This run uses the ASAP7 PDK with modified .lib files. The gates' delay, capacitance and power values were changed, so the results differ from those of the original ASAP7. The other PDK files (.lef, .gds, wire RC) are unchanged.

[src/rtl/execute_if.sv]
// Print output port of the execute stage: a character stream with valid/ready flow control.
interface execute_if;
  logic       print_valid;
  logic [7:0] print_data;
  logic       print_ready;

  modport master (output print_valid, output print_data, input print_ready);
  modport slave  (input print_valid, input print_data, output print_ready);
endinterface

[src/rtl/execute.sv]
// Execute/writeback stage: ALU writeback into the shared register file, BRZ resolution,
// and a stalling PRINT port; one stage register set between select and the effects.
module execute #(
  parameter int NCORES = 4
) (
  input  logic                   clk,
  input  logic                   rst,
  input  logic [15:0]            ins_in,
  input  logic [15:0]            ptr_in,
  input  logic [15:0]            val_in,
  input  logic [NCORES*35-1:0]   rf_in,
  output logic [NCORES*35-1:0]   rf_out,
  output logic                   branch_en,
  output logic [15:0]            branch_addr,
  output logic                   alu_stall,
  execute_if.master              print_bus,
  output logic                   wb_err,
  output logic [31:0]            retired_count
);
  localparam int         EW       = 35;
  localparam logic [3:0] OP_PLUS  = 4'h1;
  localparam logic [3:0] OP_MINUS = 4'h2;
  localparam logic [3:0] OP_BRZ   = 4'h5;
  localparam logic [3:0] OP_PRINT = 4'h9;

  logic [15:0] s_ins_r;
  logic [15:0] s_ptr_r;
  logic [15:0] s_val_r;
  logic [3:0]  opcode_s;
  logic [15:0] imm_s;
  logic        is_alu_s;
  logic        hit_s;
  logic [15:0] res_s;

  assign opcode_s = s_ins_r[15:12];
  assign imm_s    = {4'h0, s_ins_r[11:0]};
  assign is_alu_s = (opcode_s == OP_PLUS) || (opcode_s == OP_MINUS);

  // Everything downstream is decoded from the stage registers, so reset clears it all.
  assign print_bus.print_valid = (opcode_s == OP_PRINT);
  assign print_bus.print_data  = print_bus.print_valid ? s_val_r[7:0] : 8'h00;
  assign alu_stall             = print_bus.print_valid && !print_bus.print_ready;
  assign branch_en             = (opcode_s == OP_BRZ) && (s_val_r == 16'h0000);
  assign branch_addr           = branch_en ? imm_s : 16'h0000;

  // ALU result for the instruction currently in stage.
  always_comb begin
    case (opcode_s)
      OP_PLUS:  res_s = s_val_r + imm_s;
      OP_MINUS: res_s = s_val_r - imm_s;
      default:  res_s = 16'h0000;
    endcase
  end

  // Writeback into the lowest valid+locked entry whose tag matches the data pointer.
  always_comb begin
    rf_out = rf_in;
    hit_s  = 1'b0;
    if (is_alu_s) begin
      for (int i = 0; i < NCORES; i++) begin
        if (!hit_s && rf_in[i*EW + 34] && rf_in[i*EW + 32] &&
            (rf_in[i*EW + 16 +: 16] == s_ptr_r)) begin
          hit_s                  = 1'b1;
          rf_out[i*EW +: 16]     = res_s;
          rf_out[i*EW + 32]      = 1'b0;
        end else begin
          hit_s = hit_s;
        end
      end
    end else begin
      hit_s = 1'b0;
    end
  end

  // Stage registers, retire counter and sticky writeback-error flag.
  always_ff @(posedge clk) begin
    if (rst) begin
      s_ins_r       <= 16'h0000;
      s_ptr_r       <= 16'h0000;
      s_val_r       <= 16'h0000;
      retired_count <= 32'h0000_0000;
      wb_err        <= 1'b0;
    end else begin
      if (!alu_stall) begin
        s_ins_r <= ins_in;
        s_ptr_r <= ptr_in;
        s_val_r <= val_in;
        if (s_ins_r != 16'h0000) begin
          retired_count <= retired_count + 32'd1;
        end
      end
      if (is_alu_s && !hit_s) begin
        wb_err <= 1'b1;
      end
    end
  end
endmodule
[src/flat_wrapper.sv]
// flat-port wrapper written by rule: the top's interface ports become plain ports
module execute_flat 
#(
  parameter int NCORES = 4
)
  (clk, rst, ins_in, ptr_in, val_in, rf_in, rf_out, branch_en, branch_addr, alu_stall, wb_err, retired_count, print_bus_print_valid, print_bus_print_data, print_bus_print_ready);
  execute_if print_bus_i ();
  input  logic clk;
  input  logic rst;
  input  logic [15:0] ins_in;
  input  logic [15:0] ptr_in;
  input  logic [15:0] val_in;
  input  logic [NCORES*35-1:0] rf_in;
  output logic [NCORES*35-1:0] rf_out;
  output logic branch_en;
  output logic [15:0] branch_addr;
  output logic alu_stall;
  output logic wb_err;
  output logic [31:0] retired_count;
  output wire logic [$bits(print_bus_i.print_valid)-1:0] print_bus_print_valid;
  output wire logic [$bits(print_bus_i.print_data)-1:0] print_bus_print_data;
  input wire logic [$bits(print_bus_i.print_ready)-1:0] print_bus_print_ready;
  assign print_bus_print_valid = print_bus_i.print_valid;
  assign print_bus_print_data = print_bus_i.print_data;
  assign print_bus_i.print_ready = print_bus_print_ready;
  execute #(.NCORES(NCORES)) u_core (.clk(clk), .rst(rst), .ins_in(ins_in), .ptr_in(ptr_in), .val_in(val_in), .rf_in(rf_in), .rf_out(rf_out), .branch_en(branch_en), .branch_addr(branch_addr), .alu_stall(alu_stall), .print_bus(print_bus_i), .wb_err(wb_err), .retired_count(retired_count));
endmodule
[config.mk]
export PLATFORM = asap7
export DESIGN_NAME = execute_flat
export DESIGN_NICKNAME = d
export VERILOG_FILES = /design/src/rtl/execute_if.sv /design/src/rtl/execute.sv /design/src/flat_wrapper.sv
export SDC_FILE = /design/constraint.sdc
export NUM_CORES = 1
export LEC_CHECK = 0
export BUFFER_PORTS_ARGS = -buffer_cell BUFx2_ASAP7_75t_R
export CORE_MARGIN = 1.2
export CORE_UTILIZATION = 42
export CORNER = TC
export CTS_CLUSTER_DIAMETER = 8
export DETAILED_ROUTE_END_ITERATION = 10
export PLACE_DENSITY_LB_ADDON = 0.25
export SLEW_MARGIN = 20
export SYNTH_ARGS = -nofsm -noshare
export SYNTH_HDL_FRONTEND = slang
export SYNTH_SLANG_ARGS = --single-unit
export TC_NLDM_LIB_FILES = /design/modified/asap7sc7p5t_AO_RVT_TT_nldm_211120.lib /design/modified/asap7sc7p5t_INVBUF_RVT_TT_nldm_220122.lib /design/modified/asap7sc7p5t_OA_RVT_TT_nldm_211120.lib /design/modified/asap7sc7p5t_SIMPLE_RVT_TT_nldm_211120.lib /design/modified/asap7sc7p5t_SEQ_RVT_TT_nldm_220123.lib
[constraint.sdc]
# times in ps, capacitances in fF
create_clock -name clk -period 895 [get_ports clk]
set_input_delay 44.75 -clock clk [delete_from_list [all_inputs] [get_ports clk]]
set_output_delay 44.75 -clock clk [all_outputs]
set_load 3 [all_outputs]
[asap7_excerpts/config.mk]
# Some lines of asap7/config.mk
# The design's config.mk overrides what is set with ?=.
export DONT_USE_CELLS          = *x1p*_ASAP7* *xp*_ASAP7*
export DONT_USE_CELLS          += SDF* ICG*
export IO_PLACER_H             ?= M4
export IO_PLACER_V             ?= M5
export PLACE_DENSITY ?= 0.60
export MIN_ROUTING_LAYER       ?= M2
export MIN_CLK_ROUTING_LAYER   ?= M4
export MAX_ROUTING_LAYER       ?= M7
[asap7_excerpts/tech.lef]
# Some lines of asap7/lef/asap7_tech_1x_201209.lef
LAYER M1
  TYPE ROUTING ;
  DIRECTION VERTICAL ;
  PITCH 0.036 ;
  WIDTH 0.018 ;
END M1
LAYER M2
  TYPE ROUTING ;
  DIRECTION HORIZONTAL ;
  WIDTH 0.018 ;
  PITCH 0.045 0.036 ;
END M2
LAYER M3
  TYPE ROUTING ;
  DIRECTION VERTICAL ;
  PITCH 0.036 ;
  WIDTH 0.018 ;
END M3
LAYER M4
  TYPE ROUTING ;
  DIRECTION HORIZONTAL ;
  PITCH 0.048 ;
  WIDTH 0.024 ;
END M4
LAYER M5
  TYPE ROUTING ;
  DIRECTION VERTICAL ;
  PITCH 0.048 ;
  WIDTH 0.024 ;
END M5
LAYER M6
  TYPE ROUTING ;
  DIRECTION HORIZONTAL ;
  PITCH 0.064 ;
  WIDTH 0.032 ;
END M6
LAYER M7
  TYPE ROUTING ;
  DIRECTION VERTICAL ;
  PITCH 0.064 ;
  WIDTH 0.032 ;
  TYPE ROUTING ;
  DIRECTION VERTICAL ;
END M7
# Some lines of asap7/lef/asap7sc7p5t_28_R_1x_220121a.lef
SITE asap7sc7p5t
  CLASS CORE ;
  SIZE 0.054 BY 0.270 ;
END asap7sc7p5t
[asap7_excerpts/setRC.tcl]
# Some lines of asap7/setRC.tcl
# kohm/um and fF/um, for estimates until the routed wires are extracted.
set_layer_rc -layer M2 -resistance 4.62311E-02 -capacitance 1.84542E-01
set_layer_rc -layer M3 -resistance 3.63251E-02 -capacitance 1.53955E-01
set_layer_rc -layer M4 -resistance 2.03083E-02 -capacitance 1.89434E-01
set_layer_rc -layer M5 -resistance 1.93005E-02 -capacitance 1.71593E-01
set_layer_rc -layer M6 -resistance 1.18619E-02 -capacitance 1.76146E-01
set_layer_rc -layer M7 -resistance 1.25311E-02 -capacitance 1.47030E-01
set_wire_rc -signal -resistance 3.23151E-02 -capacitance 1.73323E-01
set_wire_rc -clock -resistance 5.13971E-02 -capacitance 1.44549E-01
[asap7_excerpts/modified/cells.lib]
/* modified .lib: these are not the original PDK's values */
/* An excerpt, not the whole library; the values are the modified ones that the flow read. Cells:
   for some kinds of gate, the type with the most instances after synthesis. It also covers part of
   the worst setup path after synthesis. Some of that path's arcs have their delay table, with only
   the index points near the path's slews and loads. Of an arc's conditions, only those that set its
   delay on the path are kept. Further tables are examples, with their first few index points only.
   All files have the units and conditions of the first. Everything else is left out. */
/* /design/modified/asap7sc7p5t_AO_RVT_TT_nldm_211120.lib (modified) */
library (asap7sc7p5t_AO_RVT_TT_nldm_211120) {
  delay_model : table_lookup;
  capacitive_load_unit (1,ff);
  leakage_power_unit : "1pW";
  time_unit : "1ps";
  voltage_unit : "1V";
  nom_voltage : 0.7;
  lu_table_template (delay_template_7x7_x1) {
    variable_1 : input_net_transition;
    variable_2 : total_output_net_capacitance;
  }
  cell (AO21x1_ASAP7_75t_R) {
    area : 0.08748;
    leakage_power () {
      value : 162.586;
    }
    pin (Y) {
      direction : output;
      function : "(A1 * A2) + (B)";
      max_capacitance : 46.08;
      timing () {
        related_pin : "A2";
        timing_sense : positive_unate;
        timing_type : combinational;
        cell_rise (delay_template_7x7_x1) {
          index_1 ("20, 40, 80, 160");
          index_2 ("1.44, 2.88, 5.76");
          values ( \
            "34.0629, 42.4481, 58.4355", \
            "39.7586, 48.3584, 64.4543", \
            "47.5459, 56.0712, 72.2669", \
            "57.818, 66.4074, 82.4826" \
          );
        }
      }
    }
    pin (A1) {
      direction : input;
      capacitance : 0.617188;
    }
    pin (A2) {
      direction : input;
      capacitance : 0.632722;
    }
    pin (B) {
      direction : input;
      capacitance : 0.633518;
    }
  }
}
/* /design/modified/asap7sc7p5t_INVBUF_RVT_TT_nldm_220122.lib (modified) */
library (asap7sc7p5t_INVBUF_RVT_TT_nldm_211120) {
  lu_table_template (delay_template_7x7_x1) {
    variable_1 : input_net_transition;
    variable_2 : total_output_net_capacitance;
  }
  power_lut_template (power_template_7x7_x1) {
    variable_1 : input_transition_time;
    variable_2 : total_output_net_capacitance;
  }
  cell (BUFx2_ASAP7_75t_R) {
    area : 0.0729;
    leakage_power () {
      value : 105.048;
    }
    pin (Y) {
      direction : output;
      function : "A";
      max_capacitance : 92.16;
      timing () {
        related_pin : "A";
        timing_sense : positive_unate;
        timing_type : combinational;
        cell_rise (delay_template_7x7_x1) {
          index_1 ("20, 40, 80, 160");
          index_2 ("5.76, 11.52");
          values ( \
            "59.6013, 81.3454", \
            "70.1623, 91.9993", \
            "84.3224, 106.277", \
            "103.378, 125.384" \
          );
        }
      }
      internal_power () {
        related_pin : "A";
        rise_power (power_template_7x7_x1) {
          index_1 ("5, 10");
          index_2 ("1.44, 2.88");
          values ( \
            "0.163365, 0.171178", \
            "0.159939, 0.167103" \
          );
        }
      }
    }
    pin (A) {
      direction : input;
      capacitance : 0.502222;
    }
  }
  cell (INVx1_ASAP7_75t_R) {
    area : 0.04374;
    leakage_power () {
      value : 52.182;
    }
    pin (Y) {
      direction : output;
      function : "!A";
      max_capacitance : 46.08;
      timing () {
        related_pin : "A";
        timing_sense : negative_unate;
        timing_type : combinational;
        cell_rise (delay_template_7x7_x1) {
          index_1 ("5, 10, 20");
          index_2 ("0.72, 1.44");
          values ( \
            "9.87722, 14.073", \
            "12.4401, 16.6107", \
            "16.5783, 21.8341" \
          );
        }
      }
    }
    pin (A) {
      direction : input;
      capacitance : 0.632327;
    }
  }
}
/* /design/modified/asap7sc7p5t_OA_RVT_TT_nldm_211120.lib (modified) */
library (asap7sc7p5t_OA_RVT_TT_nldm_211120) {
  lu_table_template (delay_template_7x7_x1) {
    variable_1 : input_net_transition;
    variable_2 : total_output_net_capacitance;
  }
  cell (OA211x2_ASAP7_75t_R) {
    area : 0.11664;
    leakage_power () {
      value : 126.757;
    }
    pin (Y) {
      direction : output;
      function : "(A1 * B * C) + (A2 * B * C)";
      max_capacitance : 92.16;
    }
    pin (A1) {
      direction : input;
      capacitance : 0.47833;
    }
    pin (A2) {
      direction : input;
      capacitance : 0.50657;
    }
    pin (B) {
      direction : input;
      capacitance : 0.385936;
    }
    pin (C) {
      direction : input;
      capacitance : 0.396365;
    }
  }
  cell (OA221x2_ASAP7_75t_R) {
    area : 0.23328;
    pin (Y) {
      direction : output;
      function : "(A1 * B1 * C) + (A1 * B2 * C) + (A2 * B1 * C) + (A2 * B2 * C)";
      max_capacitance : 92.16;
      timing () {
        related_pin : "A2";
        timing_sense : positive_unate;
        timing_type : combinational;
        when : "(!A1 * B1 * B2 * C)";
        cell_fall (delay_template_7x7_x1) {
          index_1 ("20, 40, 80");
          index_2 ("1.44, 2.88");
          values ( \
            "68.151, 74.7096", \
            "79.3353, 85.7912", \
            "99.7209, 106.46" \
          );
        }
      }
    }
    pin (A1) {
      direction : input;
      capacitance : 0.848733;
    }
    pin (A2) {
      direction : input;
      capacitance : 0.909545;
    }
    pin (B1) {
      direction : input;
      capacitance : 0.830642;
    }
    pin (B2) {
      direction : input;
      capacitance : 0.894304;
    }
    pin (C) {
      direction : input;
      capacitance : 0.880162;
    }
  }
}
/* /design/modified/asap7sc7p5t_SIMPLE_RVT_TT_nldm_211120.lib (modified) */
library (asap7sc7p5t_SIMPLE_RVT_TT_nldm_211120) {
  lu_table_template (delay_template_7x7_x1) {
    variable_1 : input_net_transition;
    variable_2 : total_output_net_capacitance;
  }
  power_lut_template (power_template_7x7_x1) {
    variable_1 : input_transition_time;
    variable_2 : total_output_net_capacitance;
  }
  cell (AND2x2_ASAP7_75t_R) {
    area : 0.08748;
    leakage_power () {
      value : 128.816;
    }
    pin (Y) {
      direction : output;
      function : "(A * B)";
      max_capacitance : 92.16;
      internal_power () {
        related_pin : "B";
        rise_power (power_template_7x7_x1) {
          index_1 ("5, 10, 20");
          index_2 ("1.44, 2.88");
          values ( \
            "0.183852, 0.192175", \
            "0.180301, 0.188533", \
            "0.173904, 0.178682" \
          );
        }
      }
    }
    pin (A) {
      direction : input;
      capacitance : 0.483326;
    }
    pin (B) {
      direction : input;
      capacitance : 0.526322;
    }
  }
  cell (AND3x1_ASAP7_75t_R) {
    area : 0.08748;
    pin (Y) {
      direction : output;
      function : "(A * B * C)";
      max_capacitance : 46.08;
      timing () {
        related_pin : "A";
        timing_sense : positive_unate;
        timing_type : combinational;
        cell_rise (delay_template_7x7_x1) {
          index_1 ("20, 40, 80");
          index_2 ("0.72, 1.44, 2.88");
          values ( \
            "43.7894, 50.0383, 60.8866", \
            "51.9758, 58.4124, 69.3981", \
            "63.0454, 69.4949, 80.5706" \
          );
        }
      }
    }
    pin (A) {
      direction : input;
      capacitance : 0.589755;
    }
    pin (B) {
      direction : input;
      capacitance : 0.553015;
    }
    pin (C) {
      direction : input;
      capacitance : 0.55229;
    }
  }
  cell (FAx1_ASAP7_75t_R) {
    area : 0.20412;
    pin (CON) {
      direction : output;
      function : "(!A * !B) + (!A * !CI) + (!B * !CI)";
      max_capacitance : 46.08;
      timing () {
        related_pin : "B";
        timing_sense : negative_unate;
        timing_type : combinational;
        when : "(!A * CI)";
        cell_rise (delay_template_7x7_x1) {
          index_1 ("20, 40");
          index_2 ("2.88, 5.76, 11.52");
          values ( \
            "64.5781, 98.9164, 167.078", \
            "74.2032, 108.622, 176.3" \
          );
        }
      }
    }
    pin (SN) {
      direction : output;
      function : "(A * B * !CI) + (A * !B * CI) + (!A * B * CI) + (!A * !B * !CI)";
      max_capacitance : 46.08;
    }
    pin (A) {
      direction : input;
      capacitance : 1.77215;
    }
    pin (B) {
      direction : input;
      capacitance : 1.93681;
    }
    pin (CI) {
      direction : input;
      capacitance : 1.44963;
    }
  }
  cell (MAJx2_ASAP7_75t_R) {
    area : 0.13122;
    leakage_power () {
      value : 230.07;
    }
    pin (Y) {
      direction : output;
      function : "(A * B) + (A * C) + (B * C)";
      max_capacitance : 92.16;
    }
    pin (A) {
      direction : input;
      capacitance : 0.579689;
    }
    pin (B) {
      direction : input;
      capacitance : 1.09388;
    }
    pin (C) {
      direction : input;
      capacitance : 0.93024;
    }
  }
  cell (NAND2x1_ASAP7_75t_R) {
    area : 0.08748;
    leakage_power () {
      value : 81.1996;
    }
    pin (Y) {
      direction : output;
      function : "(!A) + (!B)";
      max_capacitance : 46.08;
      timing () {
        related_pin : "A";
        timing_sense : negative_unate;
        timing_type : combinational;
        cell_rise (delay_template_7x7_x1) {
          index_1 ("5, 10");
          index_2 ("0.72, 1.44");
          values ( \
            "14.0091, 18.0108", \
            "16.3249, 20.4579" \
          );
        }
      }
    }
    pin (A) {
      direction : input;
      capacitance : 1.04959;
    }
    pin (B) {
      direction : input;
      capacitance : 1.04975;
    }
  }
  cell (NOR2x1_ASAP7_75t_R) {
    area : 0.08748;
    leakage_power () {
      value : 67.2915;
    }
    pin (Y) {
      direction : output;
      function : "(!A * !B)";
      max_capacitance : 46.08;
      timing () {
        related_pin : "B";
        timing_sense : negative_unate;
        timing_type : combinational;
        cell_fall (delay_template_7x7_x1) {
          index_1 ("80, 160, 320");
          index_2 ("0.72, 1.44");
          values ( \
            "24.2261, 31.1526", \
            "32.3702, 41.8217", \
            "43.6388, 56.5012" \
          );
        }
      }
    }
    pin (A) {
      direction : input;
      capacitance : 0.901224;
    }
    pin (B) {
      direction : input;
      capacitance : 0.915462;
    }
  }
  cell (OR2x2_ASAP7_75t_R) {
    area : 0.08748;
    leakage_power () {
      value : 109.636;
    }
    pin (Y) {
      direction : output;
      function : "(A) + (B)";
      max_capacitance : 92.16;
    }
    pin (A) {
      direction : input;
      capacitance : 0.542187;
    }
    pin (B) {
      direction : input;
      capacitance : 0.557217;
    }
  }
  cell (OR3x1_ASAP7_75t_R) {
    area : 0.08748;
    pin (Y) {
      direction : output;
      function : "(A) + (B) + (C)";
      max_capacitance : 46.08;
      timing () {
        related_pin : "A";
        timing_sense : positive_unate;
        timing_type : combinational;
        cell_rise (delay_template_7x7_x1) {
          index_1 ("20, 40");
          index_2 ("0.72, 1.44, 2.88, 5.76");
          values ( \
            "31.4255, 36.8144, 47.0775, 67.2267", \
            "38.0797, 43.6019, 53.906, 74.2071" \
          );
        }
      }
    }
    pin (A) {
      direction : input;
      capacitance : 0.632915;
    }
    pin (B) {
      direction : input;
      capacitance : 0.591776;
    }
    pin (C) {
      direction : input;
      capacitance : 0.592082;
    }
  }
  cell (TIELOx1_ASAP7_75t_R) {
    area : 0.04374;
    leakage_power () {
      value : 1.85426;
    }
    pin (L) {
      direction : output;
      function : "0";
    }
  }
  cell (XNOR2x2_ASAP7_75t_R) {
    area : 0.16038;
    pin (Y) {
      direction : output;
      function : "(A * B) + (!A * !B)";
      max_capacitance : 92.16;
      timing () {
        related_pin : "B";
        timing_sense : negative_unate;
        timing_type : combinational;
        when : "!A";
        cell_fall (delay_template_7x7_x1) {
          index_1 ("20, 40");
          index_2 ("1.44, 2.88");
          values ( \
            "65.0049, 71.2011", \
            "71.6751, 77.8631" \
          );
        }
      }
    }
    pin (A) {
      direction : input;
      capacitance : 1.20609;
    }
    pin (B) {
      direction : input;
      capacitance : 1.16603;
    }
  }
  cell (XOR2x2_ASAP7_75t_R) {
    area : 0.16038;
    leakage_power () {
      value : 246.474;
    }
    pin (Y) {
      direction : output;
      function : "(A * !B) + (!A * B)";
      max_capacitance : 92.16;
    }
    pin (A) {
      direction : input;
      capacitance : 1.14184;
    }
    pin (B) {
      direction : input;
      capacitance : 1.20532;
    }
  }
}
/* /design/modified/asap7sc7p5t_SEQ_RVT_TT_nldm_220123.lib (modified) */
library (asap7sc7p5t_SEQ_RVT_TT_nldm_220123) {
  lu_table_template (delay_template_7x7) {
    variable_1 : input_net_transition;
    variable_2 : total_output_net_capacitance;
  }
  power_lut_template (passive_power_template_7x1) {
    variable_1 : input_transition_time;
  }
  cell (DFFHQNx1_ASAP7_75t_R) {
    area : 0.2916;
    leakage_power () {
      value : 183.79;
    }
    pin (QN) {
      direction : output;
      function : "IQN";
      max_capacitance : 46.08;
      timing () {
        related_pin : "CLK";
        timing_sense : non_unate;
        timing_type : rising_edge;
        cell_rise (delay_template_7x7) {
          index_1 ("5, 10");
          index_2 ("2.88, 5.76");
          values ( \
            "65.0674, 79.5727", \
            "66.9563, 81.4596" \
          );
        }
      }
    }
    pin (CLK) {
      direction : input;
      capacitance : 0.41302;
      internal_power () {
        when : "(!D * !QN)";
        fall_power (passive_power_template_7x1) {
          index_1 ("5, 10");
          values ( \
            "0.786157, 0.781455" \
          );
        }
      }
    }
    pin (D) {
      direction : input;
      capacitance : 0.486175;
    }
    ff (IQN,IQNN) {
      clocked_on : "CLK";
      next_state : "!D";
    }
  }
}
Results with the modified .lib:
The excerpt's cells in the synthesized netlist
{"cell_type": "BUFx2", "count": 139, "total_area_um2": 10.133}
{"cell_type": "AND2x2", "count": 97, "total_area_um2": 8.486}
{"cell_type": "AO21x1", "count": 86, "total_area_um2": 7.523}
{"cell_type": "NAND2x1", "count": 83, "total_area_um2": 7.261}
{"cell_type": "DFFHQNx1", "count": 81, "total_area_um2": 23.620}
{"cell_type": "INVx1", "count": 67, "total_area_um2": 2.931}
{"cell_type": "OA211x2", "count": 64, "total_area_um2": 7.465}
{"cell_type": "AND3x1", "count": 61, "total_area_um2": 5.336}
{"cell_type": "OR2x2", "count": 44, "total_area_um2": 3.849}
{"cell_type": "XOR2x2", "count": 39, "total_area_um2": 6.255}
{"cell_type": "NOR2x1", "count": 38, "total_area_um2": 3.324}
{"cell_type": "XNOR2x2", "count": 35, "total_area_um2": 5.613}
{"cell_type": "OR3x1", "count": 30, "total_area_um2": 2.624}
{"cell_type": "MAJx2", "count": 4, "total_area_um2": 0.525}
{"cell_type": "OA221x2", "count": 2, "total_area_um2": 0.467}
{"cell_type": "FAx1", "count": 1, "total_area_um2": 0.204}
{"cell_type": "TIELOx1", "count": 1, "total_area_um2": 0.044}
{"cell_type": "other types (33)", "count": 212, "total_area_um2": 27.308}
{"cell_type": "all cells", "count": 1084, "total_area_um2": 122.968}

Slew, load and delay along the worst setup path after synthesis
Ideal clock, no wire load.
{"block": "synth_launch", "kind": "register to output", "launch_clock_arrival_ps": 0.0}
{"cell_type": "DFFHQNx1", "arc": "CLK to QN", "edge_in_out": "rise to rise", "in_slew_ps": 0.0, "fanout": 5, "output_load_fF": 4.27, "cell_delay_ps": 70.2, "t_out_ps": 70.2}
{"cell_type": "AND3x1", "arc": "A to Y", "edge_in_out": "rise to rise", "in_slew_ps": 52.9, "fanout": 5, "output_load_fF": 2.62, "cell_delay_ps": 71.0, "t_out_ps": 141.2}
{"cell_type": "BUFx3", "arc": "A to Y", "edge_in_out": "rise to rise", "in_slew_ps": 49.6, "fanout": 10, "output_load_fF": 6.93, "cell_delay_ps": 67.4, "t_out_ps": 208.6}
{"cell_type": "BUFx2", "arc": "A to Y", "edge_in_out": "rise to rise", "in_slew_ps": 47.7, "fanout": 10, "output_load_fF": 7.11, "cell_delay_ps": 78.0, "t_out_ps": 286.6}
{"cell_type": "AO21x1", "arc": "A2 to Y", "edge_in_out": "rise to rise", "in_slew_ps": 66.8, "fanout": 2, "output_load_fF": 1.68, "cell_delay_ps": 46.4, "t_out_ps": 333.0}
{"cell_type": "XNOR2x2", "arc": "B to Y", "edge_in_out": "rise to fall", "in_slew_ps": 28.1, "fanout": 1, "output_load_fF": 1.94, "cell_delay_ps": 69.8, "t_out_ps": 402.8}
{"cell_type": "FAx1", "arc": "B to CON", "edge_in_out": "fall to rise", "in_slew_ps": 24.3, "fanout": 3, "output_load_fF": 3.13, "cell_delay_ps": 69.6, "t_out_ps": 472.5}
{"cell_type": "NOR2x1", "arc": "B to Y", "edge_in_out": "rise to fall", "in_slew_ps": 118.5, "fanout": 1, "output_load_fF": 0.89, "cell_delay_ps": 30.1, "t_out_ps": 502.6}
{"cell_type": "OA221x2", "arc": "A2 to Y", "edge_in_out": "fall to fall", "in_slew_ps": 33.7, "fanout": 3, "output_load_fF": 2.64, "cell_delay_ps": 81.2, "t_out_ps": 583.8}
{"cell_type": "NOR3x1", "arc": "B to Y", "edge_in_out": "fall to rise", "in_slew_ps": 30.5, "fanout": 1, "output_load_fF": 0.47, "cell_delay_ps": 18.8, "t_out_ps": 602.6}
{"cell_type": "OA211x2", "arc": "A1 to Y", "edge_in_out": "rise to rise", "in_slew_ps": 19.8, "fanout": 1, "output_load_fF": 1.13, "cell_delay_ps": 49.6, "t_out_ps": 652.2}
{"cell_type": "BUFx6f", "arc": "A to Y", "edge_in_out": "rise to rise", "in_slew_ps": 22.1, "fanout": 5, "output_load_fF": 4.13, "cell_delay_ps": 40.2, "t_out_ps": 692.4}
{"cell_type": "AND4x1", "arc": "A to Y", "edge_in_out": "rise to rise", "in_slew_ps": 20.2, "fanout": 1, "output_load_fF": 0.63, "cell_delay_ps": 49.9, "t_out_ps": 742.4}
{"cell_type": "OR3x1", "arc": "A to Y", "edge_in_out": "rise to rise", "in_slew_ps": 24.6, "fanout": 4, "output_load_fF": 2.48, "cell_delay_ps": 45.8, "t_out_ps": 788.2}
{"cell_type": "AO21x1", "arc": "A2 to Y", "edge_in_out": "rise to rise", "in_slew_ps": 43.8, "fanout": 1, "output_load_fF": 3.00, "cell_delay_ps": 49.8, "t_out_ps": 838.0}
{"block": "synth_path_end", "arrival_ps": 838.0, "required_time_ps": 850.3, "slack_ps": 12.3}

Results with the modified .lib:
==> metrics.sh <==
RUN_STATUS='complete, but fails checks'
FAILED_CHECKS='negative setup slack'
GP_CONGESTION=0.606
DIE_W_UM=19.5
SLEW_VIOLATIONS=0
RSZ0062_AT_GRT='yes'
FMAX_MHz=1110
FIN_WS_PS=-6.35
PLACEMENT_ROWS=62
DP_HPWL_UM=3110
DETAIL_ROUTE.ITER0.VIOLATIONS=253
CP_SLOWEST_STAGE_DELAY_PS=92
DIE_HEIGHT_UM=19.5
FP.COREAREA_UM2=286
POST_ROUTE_CELLS_DRIVE_ABOVE_1_SHARE_PCT=59.1
SKEW_PS=8.12
NUMBER_OF_GLOBAL_ROUTE_VIAS_BEFORE_REPAIR=10290
PATH_COMMON_CELL='OA211x2'
WIRE_PER_INST_UM=2.48
PERIOD_NEEDED_PS=901
CLK_TRANSITION_REPORTED_PATHS_PS=45
CPMAXSTAGEDELAYCELL='OR4x1'
POSTROUTEANTENNANETS=0
OVERALL_FRACTION_OF_GLOBAL_ROUTE_TRACKS_IN_USE_PCT=11.4
SLEW_HEADROOM_PCT=30.7
SYNTH.CELL_AREA_UM2=123
REG2REG_DEPTH=12
CRITPATHCAPTURETYPE='output pin'
YOSYS-TOP-CELLS-COUNT='139 x BUFx2, 97 x AND2x2, 86 x AO21x1'
START_UTIL_PCT=43.0
FIN_SETUP_TNS_PS=-14.2
CTS_TREE='built'
DRT_DRC_VIOLATIONS_LEFT=0
DIEAREA_UM2=381
RRSETUPSLACK_PS=45
IR_WORST_VDD_mV=0.952
CTS_ROOT_BUFFER='BUFx4'
PIN_COUNT=391
CRIT_REQUIRED_PS=850
SYNTH_AREA_LEADERS='DFFHQNx1 19%, BUFx2 8.2%, AND2x2 6.9%, AO21x1 6.1%, OA211x2 6.1%'
POSTSYNTH.TOPFLOPCELL='DFFHQNx1'
DESIGN_POWER_TOTAL_uW=390
MAXIMUM_NUMBER_OF_PINS_ON_ONE_NET_BEFORE_GLOBAL_ROUTE_REPAIR=61
PLACED_CELLS=1454
NUMPORTBUFFERS=378
ANTENNA_CELLS=0
POSTSYNTHREGISTERBITS=81
WORST-SETUP-PATH-TYPE='reg2out'
AREA_DELTA_SYNTH_FINAL_PCT=25.7
WIRE_LENGTH_AFTER_DETAILED_ROUTING_UM=3830
FINAL.HOLD.WORST_SLACK_PS=10.8
TIMING.FINAL.CRIT_SHARE_PCT=101
M3_LENGTH_UM=1560
FINAL-HOLD-VIOLATION-COUNT=0
CLKLATENCYLATEPIN_PS=129
PWR_DENSITY_CELL_nW_PER_UM2=2530
WORST_SETUP_PATH_START_KIND='flop'
FIRSTDRTPASSITERS=4
REGTOREGSTARTPOINT='u_core.s_ins_r[9]'
REPORT.FINAL.SETUP_VIOL=4
COUNT_OF_SYNTHESIS_STAGE_WARNINGS_FROM_YOSYS=1
POWER.STATIC_LEAKAGE_uW=0.121
CP-STARTPOINT='u_core.s_ins_r[1]'
MIN_PATH_TYPE='in2reg'
SYNTHESIS.INSTANCES=1084
FINAL_CELLS=1543
VIAS_PER_CELL=7.40
RR_ENDPOINT='u_core.retired_count[17]'
SEQ_AREA_FRAC_SYNTH_PCT=19.2
WL_M4_UM=519
TIMING.CRITICAL_PATH.FANOUT_MAX=7
GRT_PASS1_WL_UM=5620
FIN_NETS=1606
YOSYS.AREA.TOP_TYPE_SHARE_PCT=19.2
CTS-BUFFERS-INSERTED=9
CLOCK_SINK_COUNT=81
ARR_TIME_CRIT_PATH_PS=857
WORSTMARGINPINSLEW_PS=222
OVERFLOW=0
MAX_CAP_VIOLATIONS=0
YOSYSTOPAREACELL='DFFHQNx1'
VIAS=11411
WL_M2_UM=1540
FRACTION_OF_SYNTHESIS_FLOPS_USING_AN_ASYNCHRONOUS_SET_OR_RESET_PIN_PCT=0
CRIT_PATH_CELL_TRACE='AND4x2 -> AND2x4 -> OA211x2 -> OR4x1 -> AND2x2 -> OA211x2 -> OR2x2 -> XNOR2x1 -> AO21x1 -> BUFx3'
SETUP.WORST_PATH.END='rf_out[10]'
CTS-HTREE-LEVELS=3
MAXIMUM_COUNT_OF_CLOCK_BUFFERS_ALONG_A_SINGLE_PATH=2
PRE_CTS_SLACK_PS=30.5
NETLIST-CELL-TYPE-COUNT=50
SYN-MEAN-INSTANCE-AREA_UM2=0.113
SYNTH.MOST_COMMON_CELL='BUFx2'
cell families after synthesis:
group | after synthesis | synth area share (%)
flip-flops | 81 | 19.2
other | 1 | 0.0356
adder cells (fa/ha/maj) | 5 | 0.593
XOR/XNOR | 76 | 9.94
buffers and inverters | 222 | 12.0
AO/OA/AOI/OAI | 258 | 24.9
AND/OR/NAND/NOR | 441 | 33.3
critical path, delay by kind of cell, from the launching register on:
kind	cells	cell delay [ps]
and+or+nand+nor	5	347
AOI/OAI and AO/OA	3	193
DFF	1	82
xor gates and xnor gates	1	56
buffers and inverters	1	46
state kept, by name, summed over array words and instances, names as in the netlist:
signal,flops
u_core.retired_count,32
u_core.s_ins_r,16
u_core.s_ptr_r,16
u_core.s_val_r,16
u_core.wb_err,1
power breakdown:
| part | total [µW] | switching (µW) | internal (µW) |
|---|---|---|---|
| Sequential | 160 | 9.75 | 150 |
| Combinational | 162 | 77.9 | 84.4 |
| Clock | 68.1 | 33.9 | 34.2 |
| Total | 390 | 122 | 269 |
worst min-delay path by stage:
stage	start	to	depth (start not counted)	slack, ps
CTS	ptr_in[0]	u_core.s_ptr_r[0]	3	8
global route	ptr_in[3]	u_core.s_ptr_r[3]	3	4
global placement	u_core.retired_count[18]	u_core.retired_count[18]	1	76
finish	ptr_in[3]	u_core.s_ptr_r[3]	3	11
detailed placement	u_core.retired_count[18]	u_core.retired_count[18]	1	77
floorplan	rst	u_core.retired_count[18]	1	42
through the flow:
step,utilization (%),area (µm²)
3_5_place_dp,50.5,144
2_1_floorplan,-,123
4_1_cts,53.2,152
5_1_grt,54.1,155
3_3_place_gp,50.5,144
6_report,54.1,155
layer usage:
layer	vias up	global-route usage (%)	part of all wire, %
M7	-	0	0
M6	0	0	0
M5	0	4.21	5.5
M4	200	4.41	14
M3	924	19.2	41
M2	5910	28.1	40
M1	4377	-	-
timing repair:
item,CTS,global route
pin swaps,15,43
hold buffers,34,0
cloned,2,2
endpoints found under the setup margin,36,28
setup buffers,21,14
hold endpoints to repair,30,0
gates resized for setup,39,43
cells in the final DEF, fill, tap and decap left out, drive strengths merged, types with 5 or more instances in the layout:
| cell | n |
|---|---|
| OA211 | 64 |
| XOR2 | 39 |
| INV | 72 |
| AND3 | 64 |
| OR3 | 31 |
| AO22 | 7 |
| AO211 | 5 |
| AO221 | 17 |
| OR2 | 45 |
| NOR3 | 6 |
| OR4 | 20 |
| OA21 | 19 |
| OR5 | 5 |
| NAND2 | 83 |
| AND5 | 6 |
| AOI221 | 6 |
| AND4 | 40 |
| AO32 | 6 |
| XNOR2 | 37 |
| AOI211 | 9 |
| BUF | 479 |
| NAND3 | 5 |
| AND2 | 101 |
| NOR2 | 38 |
| DFFHQN | 81 |
| AO21 | 86 |
| OAI21 | 11 |
| AOI22 | 8 |
| AOI21 | 7 |
layout make-up:
class                           instances  area, µm²
Sequential cell                        81       23.8
Inverter                               69       3.12
Fill cell                            1582        131
Multi-Input combinational cell        783       86.1
Clock inverter                          3      0.204
Timing Repair Buffer                  466       35.9
Clock buffer                           13       1.71
Tie cell                                4      0.175
Tap cell                              124       3.62
Note: power is estimated with default switching activity, not from simulation.
